File: config.mk
export PLATFORM = asap7
export DESIGN_NAME = mem_ddr_loader
export DESIGN_NICKNAME = d
export VERILOG_FILES = /design/src/rtl/mem_pkg.sv /design/src/rtl/mem_line_fifo.sv /design/src/rtl/mem_ddr_loader.sv
export SDC_FILE = /design/constraint.sdc
export NUM_CORES = 2
export LEC_CHECK = 0
export CORE_UTILIZATION = 45
export CORNER = BC
export CTS_BUF_LIST = BUFx16f_ASAP7_75t_R
export CTS_CLUSTER_DIAMETER = 15
export DETAILED_ROUTE_END_ITERATION = 10
export DONT_BUFFER_PORTS = 1
export PLACE_DENSITY = 0.72
export SLEW_MARGIN = 20
export SYNTH_ARGS = -nofsm -noshare
export SYNTH_HDL_FRONTEND = slang
export SYNTH_SLANG_ARGS = --single-unit
File: constraint.sdc
# times in ps, capacitances in fF
create_clock -name clk -period 250 [get_ports clk]
set_input_delay 37.5 -clock clk [delete_from_list [all_inputs] [get_ports clk]]
set_output_delay 37.5 -clock clk [all_outputs]
set_load 10 [all_outputs]
File: src/rtl/mem_pkg.sv
// rtl/mem_pkg.sv - shared types and constants for the memory farm DDR load path
package mem_pkg;
   localparam int LINE_BYTES      = 32;
   localparam int BEATS_PER_LINE  = 4;
   localparam int DDR_ADDR_WIDTH  = 32;
   localparam int SRAM_ADDR_WIDTH = 19;
   localparam int BEAT_WIDTH      = 64;
   localparam int LINE_WIDTH      = 256;
   localparam int NUM_VALID_WIDTH = $clog2(LINE_BYTES);

   typedef struct packed {
      logic [LINE_WIDTH-1:0]      data;
      logic [SRAM_ADDR_WIDTH-1:0] addr;
      logic                       last;
      logic [NUM_VALID_WIDTH-1:0] num_valid;
   } ddr_line_s;

   typedef enum logic [1:0] {
      ST_IDLE  = 2'd0,
      ST_RUN   = 2'd1,
      ST_DRAIN = 2'd2
   } ldr_state_e;
endpackage

File: src/rtl/mem_line_fifo.sv
// rtl/mem_line_fifo.sv - synchronous FIFO of SRAM lines with occupancy count
module mem_line_fifo
   import mem_pkg::*;
#(
   parameter int DEPTH = 2
) (
   input  logic                   clk,
   input  logic                   rst,
   input  logic                   push_i,
   input  ddr_line_s              push_data_i,
   input  logic                   pop_i,
   output ddr_line_s              head_o,
   output logic                   empty_o,
   output logic [$clog2(DEPTH):0] count_o
);
   localparam int PW = $clog2(DEPTH);

   ddr_line_s     mem_q [DEPTH];
   logic [PW-1:0] wr_ptr_q;
   logic [PW-1:0] rd_ptr_q;
   logic [PW:0]   count_q;
   logic          do_pop;
   logic          do_push;

   assign do_pop  = pop_i && (count_q != '0);
   assign do_push = push_i && ((count_q != (PW+1)'(DEPTH)) || do_pop);

   always_ff @(posedge clk) begin
      if (rst) begin
         wr_ptr_q <= '0;
         rd_ptr_q <= '0;
         count_q  <= '0;
         for (int i = 0; i < DEPTH; i++) mem_q[i] <= '0;
      end else begin
         if (do_push) begin
            mem_q[wr_ptr_q] <= push_data_i;
            wr_ptr_q        <= wr_ptr_q + PW'(1);
         end
         if (do_pop) rd_ptr_q <= rd_ptr_q + PW'(1);
         count_q <= count_q + (PW+1)'(do_push) - (PW+1)'(do_pop);
      end
   end

   assign head_o  = mem_q[rd_ptr_q];
   assign empty_o = (count_q == '0);
   assign count_o = count_q;
endmodule

File: src/rtl/mem_ddr_loader.sv
// rtl/mem_ddr_loader.sv - DDR-to-SRAM line fetch engine with credit-based read issue
module mem_ddr_loader
   import mem_pkg::*;
#(
   parameter int FIFO_DEPTH      = 2,
   parameter int MAX_OUTSTANDING = 8
) (
   input  logic                       clk,
   input  logic                       rst,
   input  logic                       cmd_valid,
   output logic                       cmd_ready,
   input  logic [DDR_ADDR_WIDTH-1:0]  cmd_ddr_addr,
   input  logic [SRAM_ADDR_WIDTH-1:0] cmd_sram_addr,
   input  logic [18:0]                cmd_size_bytes,
   output logic                       cmd_err,
   output logic                       ddr_rd_req,
   output logic [DDR_ADDR_WIDTH-1:0]  ddr_rd_addr,
   input  logic                       ddr_rd_gnt,
   input  logic                       ddr_rd_valid,
   input  logic [BEAT_WIDTH-1:0]      ddr_rd_data,
   output logic                       line_valid,
   input  logic                       line_ready,
   output logic [LINE_WIDTH-1:0]      line_data,
   output logic [SRAM_ADDR_WIDTH-1:0] line_addr,
   output logic                       line_last,
   output logic [NUM_VALID_WIDTH-1:0] line_num_valid,
   output logic                       busy
);
   localparam int BCNT_W = 16;
   localparam int OUT_W  = $clog2(MAX_OUTSTANDING + 1);
   localparam int CNT_W  = $clog2(FIFO_DEPTH) + 1;
   localparam int CRED_W = 8;

   ldr_state_e                 state_q;
   logic                       cmd_err_q;
   logic [DDR_ADDR_WIDTH-1:0]  rd_addr_q;
   logic [BCNT_W-1:0]          grant_left_q;
   logic [BCNT_W-1:0]          rx_left_q;
   logic [OUT_W-1:0]           outstanding_q;
   logic [1:0]                 pack_idx_q;
   logic [LINE_WIDTH-1:0]      pack_data_q;
   logic [SRAM_ADDR_WIDTH-1:0] sram_q;
   logic [NUM_VALID_WIDTH-1:0] num_valid_q;

   logic              cmd_legal;
   logic [BCNT_W-1:0] beats_w;
   logic [CRED_W-1:0] buffered_w;
   logic              gnt_fire;
   logic              beat_fire;
   logic              line_push;
   logic              line_pop;
   logic              fifo_empty;
   logic [CNT_W-1:0]  fifo_count;
   ddr_line_s         push_line;
   ddr_line_s         head;

   assign cmd_legal = (cmd_ddr_addr[2:0] == 3'd0) && (cmd_size_bytes != '0);
   assign beats_w   = BCNT_W'((cmd_size_bytes + 19'd7) >> 3);

   // Beats already committed to this engine: queued lines count as full, plus packer and in-flight.
   assign buffered_w = CRED_W'({fifo_count, 2'b00}) + CRED_W'(pack_idx_q) + CRED_W'(outstanding_q);

   assign ddr_rd_req = (state_q == ST_RUN) && (grant_left_q != '0)
                    && (buffered_w < CRED_W'(FIFO_DEPTH * BEATS_PER_LINE))
                    && (outstanding_q < OUT_W'(MAX_OUTSTANDING));
   assign gnt_fire   = ddr_rd_req && ddr_rd_gnt;
   assign beat_fire  = ddr_rd_valid && (state_q != ST_IDLE);
   assign line_push  = beat_fire && ((pack_idx_q == 2'd3) || (rx_left_q == BCNT_W'(1)));
   assign line_pop   = !fifo_empty && line_ready;

   always_comb begin
      push_line.data = pack_data_q;
      push_line.data[{pack_idx_q, 6'd0} +: BEAT_WIDTH] = ddr_rd_data;
      push_line.addr      = sram_q;
      push_line.last      = (rx_left_q == BCNT_W'(1));
      push_line.num_valid = num_valid_q;
   end

   always_ff @(posedge clk) begin
      if (rst) begin
         state_q       <= ST_IDLE;
         cmd_err_q     <= 1'b0;
         rd_addr_q     <= '0;
         grant_left_q  <= '0;
         rx_left_q     <= '0;
         outstanding_q <= '0;
         pack_idx_q    <= '0;
         pack_data_q   <= '0;
         sram_q        <= '0;
         num_valid_q   <= '0;
      end else begin
         cmd_err_q <= 1'b0;
         case (state_q)
            ST_IDLE: begin
               if (cmd_valid) begin
                  if (cmd_legal) begin
                     state_q      <= ST_RUN;
                     rd_addr_q    <= cmd_ddr_addr;
                     grant_left_q <= beats_w;
                     rx_left_q    <= beats_w;
                     sram_q       <= cmd_sram_addr;
                     num_valid_q  <= cmd_size_bytes[NUM_VALID_WIDTH-1:0];
                     pack_idx_q   <= '0;
                     pack_data_q  <= '0;
                  end else begin
                     cmd_err_q <= 1'b1;
                  end
               end
            end
            ST_RUN:   if (gnt_fire && (grant_left_q == BCNT_W'(1))) state_q <= ST_DRAIN;
            ST_DRAIN: if (line_pop && head.last) state_q <= ST_IDLE;
            default:  state_q <= ST_IDLE;
         endcase

         if (gnt_fire) begin
            rd_addr_q    <= rd_addr_q + DDR_ADDR_WIDTH'(8);
            grant_left_q <= grant_left_q - BCNT_W'(1);
         end

         case ({gnt_fire, beat_fire})
            2'b10:   outstanding_q <= outstanding_q + OUT_W'(1);
            2'b01:   outstanding_q <= outstanding_q - OUT_W'(1);
            default: outstanding_q <= outstanding_q;
         endcase

         if (beat_fire) begin
            rx_left_q <= rx_left_q - BCNT_W'(1);
            if (line_push) begin
               pack_idx_q  <= '0;
               pack_data_q <= '0;
               sram_q      <= sram_q + SRAM_ADDR_WIDTH'(1);
            end else begin
               pack_idx_q  <= pack_idx_q + 2'd1;
               pack_data_q <= push_line.data;
            end
         end
      end
   end

   mem_line_fifo #(
      .DEPTH(FIFO_DEPTH)
   ) u_line_fifo (
      .clk         (clk),
      .rst         (rst),
      .push_i      (line_push),
      .push_data_i (push_line),
      .pop_i       (line_pop),
      .head_o      (head),
      .empty_o     (fifo_empty),
      .count_o     (fifo_count)
   );

   assign cmd_ready      = (state_q == ST_IDLE);
   assign busy           = (state_q != ST_IDLE);
   assign cmd_err        = cmd_err_q;
   assign ddr_rd_addr    = rd_addr_q;
   assign line_valid     = !fifo_empty;
   assign line_data      = head.data;
   assign line_addr      = head.addr;
   assign line_last      = head.last;
   assign line_num_valid = head.num_valid;
endmodule

; After elaboration in Yosys (flattened, before gate mapping)
; Memory sizes are Yosys's and may differ from the RTL's. A register that Yosys moved wholly into a read port is not among the register bits.
; Cells that the tools add are included.
; Widths: inputs -> output; s select.
[classes]
n_addsub = 15
magnitude_cmp = 2
n_eq_ne = 12
shifts = 2
n_mux = 42
bitwise_logic = 2
reduce_logical = 35
[ops]
columns = cell, n
row1 = $mux 256, 5
row2 = $mux 281, 1
row3 = $reduce_or 281->1, 1
row4 = $bwmux 256, 1
row5 = $shift 64x10->256 const A, 1
row6 = $shiftx 64x10->256, 1
row7 = $mux 32, 4
row8 = $mux 19, 5
row9 = $mux 16, 5
row10 = $add 32x4->32 const B, 1
row11 = $eq 16x1->1 const B, 2
row12 = $sub 16x1->16 const B, 2
row13 = $add 19x1->19 const B, 1
row14 = $add 19x3->19 const B, 1
row15 = $reduce_bool 19->1, 1
row16 = $mux 2, 9
row17 = $reduce_bool 2->1, 9
row18 = $reduce_bool 16->1, 1
row19 = $logic_and 1x1->1, 12
row20 = $mux 1, 10
row21 = $neg 8->10, 1
row22 = $reduce_and 3->1, 3
row23 = $pmux 4 s2, 1
row24 = $add 5x4->6, 1
row25 = 21 further kinds, 31
[word_totals]
reg_bits = 357
ram_bits = 562
wordCells = 124
mem_count = 1
[mem_list]
columns = name, words, word_bits, read_ports, rd_clocked_by_memory_dff, write_ports, line_no
row1 = u_line_fifo.mem_q, 2, 281, 1, 1, 2, mem_line_fifo.sv:18  ; ddr_line_s mem_q [DEPTH];

; Depth between registers and ports, before layout
[depth]
depth_word = 11
ltp_mapped = 12
mapped_depth_nobuf = 9

; Cells and area by module
; From an unflattened synthesis, not the netlist that was laid out.
[unflattened]
cells_unflattened = 5244
area_unflattened_um2 = 659.920
[modules_own_cells]
columns = mod, n_inst, cells_each, area_each_um2, seq_area_each_um2
row1 = mem_line_fifo, 1, 3122, 388.076, 165.337
row2 = mem_ddr_loader, 1, 2122, 271.844, 102.935

; Least setup slack after synthesis
; OpenSTA, ideal clock, no wires.
[synth_path]
path_type = flip-flop to flip-flop
start = reg u_line_fifo.count_q[0] (netlist: u_line_fifo.count_o[0])
end = reg outstanding_q[2]
setup_ps = 14.0
arrival_time_ps = 261.6
required_time_ps = 236.0
setup_slack_ps = -25.6
stages_incl_launch_ff = 13
path_buffers = 3
period_less_slack_ps = 275.6
path_cell_list = DFFHQNx1 BUFx2 NOR2x1 OR5x1 AO211x2 BUFx2 BUFx2 AND2x2 FAx1 INVx1 AND3x1 OR3x1 AOI21x1
[synth_via]
elab_chain_cells = 8
elab_cells_between_ends = 10
classes_between = add/sub: 2 / order compare: 1 / eq/ne: 2 / mux: 1 / reduce/logical: 4
[synth_rtl]
columns = item, line_no
row1 = from (decl), mem_line_fifo.sv:21  ; logic [PW:0] count_q;
row2 = from (signal assigned), mem_line_fifo.sv:40  ; count_q <= count_q + (PW+1)'(do_push) - (PW+1)'(do_pop);
row3 = $add 4x2->5 (*), mem_ddr_loader.sv:61  ; assign buffered_w = CRED_W'({fifo_count, 2'b00}) + CRED_W'(pack_idx_q) + CRED_W'(outstanding_q);
row4 = $add 5x4->6 (*), mem_ddr_loader.sv:61
row5 = $lt 6x4->1 (*), mem_ddr_loader.sv:64  ; && (buffered_w < CRED_W'(FIFO_DEPTH * BEATS_PER_LINE))
row6 = $logic_and 1x1->1 (*), mem_ddr_loader.sv:64
row7 = $logic_and 1x1->1 (*), mem_ddr_loader.sv:65  ; && (outstanding_q < OUT_W'(MAX_OUTSTANDING));
row8 = $logic_and 1x1->1 (*), mem_ddr_loader.sv:66  ; assign gnt_fire = ddr_rd_req && ddr_rd_gnt;
row9 = $eq 2x1->1 or $eq 2x2->1 (tied branches), mem_ddr_loader.sv:120  ; case ({gnt_fire, beat_fire})
row10 = $pmux 4 s2 or $reduce_bool 2->1 (tied branches), --
row11 = to (signal assigned), mem_ddr_loader.sv:121  ; 2'b10: outstanding_q <= outstanding_q + OUT_W'(1);
row12 = to (signal assigned), mem_ddr_loader.sv:122  ; 2'b01: outstanding_q <= outstanding_q - OUT_W'(1);
row13 = to (signal assigned), mem_ddr_loader.sv:123  ; default: outstanding_q <= outstanding_q;
row14 = to (decl), mem_ddr_loader.sv:39  ; logic [OUT_W-1:0] outstanding_q;
; Mark *: on every way between the ends. The rest lies on a longest branch, timed or not.
; A chain may end at the register's enable or synchronous reset.

==> qor.yml <==
run_status:
  status: "complete, but fails checks"
  violations: "negative setup slack"
yosys:
  ys.warnings.count: 1
  synth_ff_type: "DFFHQNx1"
  async_reset_ff_share_pct: 0
  syn_avg_cell_area_sq_um: 0.1355
  ys_seq_elements: 920
  synth_area_sq_um: 623.5
  yosysTopAreaCellShare_pct: 43.03
  synth_cell_types: 37
  synth.most_common_cell: "DFFHQNx1"
  synthTopCellsByArea: "DFFHQNx1, OA21x2, NOR2x1"
  synth_cells: 4600
  synth_common_cells: "DFFHQNx1, OA21x2, NOR2x1"
  synth_top_cell_by_area: "DFFHQNx1"
  ys_seq_area_share_pct: 43.03
  syn-num-nets: 4741
die:
  placementRows: 137
  die_area_sq_um: 1538
  core_area_sq_um: 1374
  initial_core_util_pct: 45.37
  die_h_um: 39.22
  io_pins: 458
  die_w_um: 39.22
sta:
  period_needed_ps: 288.1
  slew_headroom_pct: 15.74
  hold_viol: 0
  skew_ps: 10.61
  setup_viol: 750
  fin_crit_sh_pct: 115.2
  fin_ws_ps: -38.11
  max_freq_ghz: 3.471
  worstMarginPinSlew_ps: 269.6
  drv_slew: 0
  holdWs_ps: 6.763
  rsz0062_at_grt: "yes"
  finalSetupTns_ps: -11524
clock_network:
  cts_root_buf: "BUFx16f"
  htreeDepth: 2
  clk_path_buf_depth: 3
  numCtsBuffers: 49
  clk_latency_ps: 74
  clkTransAtPathRegs_ps: 19
  cts_tree: "done"
  cts.sinks: 920
placement:
  place_congestion: 0.5790
  dp.cells: 4861
  dp_hpwl_um: 10070
  placement.io_buffers: 0
layout:
  antenna-diode-count: 0
  final_cell_count_no_fill: 5417
  area_delta_synth_final_pct: 14.45
  drive_gt1_share_pct: 37.54
  n_fill_cell: 6249
  final_nets: 5176
job:
  maxCapViolations: 0
setup_path:
  crit_family: "buffers and inverters"
  reg2reg_slack_ps: -23
  crit_arrival_ps: 251
  cp_max_fo: 8
  cp-end-kind: "output port"
  critPathKind: "reg -> out"
  max_stage_delay_ps: 56
  crit_top_cell: "BUFx12f"
  required_ps: 213
  cp_slowest_cell: "DFFHQNx3"
  path_buf_inv: 4
  critPathLaunchType: "register"
  path_cells: "BUFx12f -> BUFx12f -> BUFx6f -> BUFx12f -> NAND2x1 -> OA21x2"
global_route:
  grt_max_degree: 149
  grt_pass1_wl_um: 22330
  grt_use_total_pct: 11.36
  grt_pass1_vias: 38360
  overflow: 0
pwr:
  p_leak_nw: 511.1
  peakVddDrop_mv: 10.40
  p_per_area_nw_per_um2: 14620
route:
  avgViaCountPerCell: 8.114
  vias: 43960
  routedWlPerCell_um: 2.847
  ant_nets: 0
  drt-initial-drc-count: 1011
  drt_first_pass_iters: 6
  finalWirelength_um: 15420
  drc_errors: 0
hold_path:
  hold_class: "in -> reg"
==> path summary, 6_finish.rpt <==
kind,start,endpoint,depth (start not counted)
hold reg to reg,sram_q[9],u_line_fifo.mem_q[0][15],1
setup reg to reg,rx_left_q[11],u_line_fifo.mem_q[0][182],8
hold / removal,rst,pack_data_q[0],3
setup / recovery,register,line_data[13],6
==> layout by cell type (no fill, tap or decap), types with 58 or more instances in the layout <==
master,count
BUFx16f,58
OAI22x1,286
NAND2x1,225
AO21x1,317
OA21x2,623
AOI21x1,308
BUFx2,379
NAND2x2,101
INVx1,375
OA22x2,191
DFFHQNx1,919
BUFx6f,151
NOR2x1,538
BUFx3,180
==> flip-flops by register name, summed over array words and instances (netlist names), 4 cells and up, named ones only <==
register	count
u_line_fifo.mem_q	562
pack_data_q	256
ddr_rd_addr	32
sram_q	19
grant_left_q	16
rx_left_q	16
num_valid_q	5
outstanding_q	4
==> through the flow <==
step | power, mW | area, sq um | worst slack [ps] | util, %
5_1_grt | 10.63 | 713.6 | -47.37 | 51.93
6_report | 10.43 | 713.6 | -38.11 | 51.93
4_1_cts | 10.46 | 699.6 | -36.60 | 50.91
3_3_place_gp | 6.435 | 641.6 | -20.84 | 46.69
3_5_place_dp | 6.438 | 641.6 | -15.05 | 46.69
2_1_floorplan | 6.334 | 623.8 | -1.086 | -
==> layout make-up <==
class | count | area [sq um] | area share (%)
flip-flops and latches | 920 | 268.3 | 37.60
repair buffers | 785 | 85.23 | 11.94
multi-input cells | 2914 | 314.5 | 44.07
well taps | 343 | 10.00 | 1.402
inverters | 365 | 15.98 | 2.239
clock buffers | 50 | 16.04 | 2.247
clock inverters | 40 | 3.572 | 0.5006
==> power by group <==
group,leakage (nW),internal [mW],switching [mW]
Clock,18.4,1.91,2.08
Combinational,341,0.332,0.501
Sequential,152,5.58,0.0236
==> what timing repair did <==
item,CTS,global route
pin swaps,19,34
endpoints found under the hold margin,797,0
setup endpoints to repair,539,879
hold buffers,380,0
gates cloned,18,28
setup buffers,19,23
==> metal layers <==
metal  up-vias  wire, um  track usage (%)
M1       16600         -                -
M2       24330      5622            26.52
M3        2694      7381            22.77
M4         323      1990            4.302
M5           8       423            1.896
M6           0         6                0
M7           -         0                0
==> worst min-delay path, stage by stage <==
cell and delay [ps]:
BUFx2 18, BUFx24 22, NOR2x1 9
==> cells by family (layout without fill, tap and decap cells) <==
family / after synthesis / in the layout / share of synthesized area, %
and+or+nand+nor: 1068 / 1068 / 15.22
adders and majority gates: 1 / 1 / 0.03274
AOI/OAI and AO/OA: 1825 / 1825 / 33.68
xor gates and xnor gates: 20 / 20 / 0.5144
DFF: 920 / 920 / 43.03
buffers and inverters: 766 / 1240 / 7.527
Note: power is estimated with default switching activity, not from simulation.
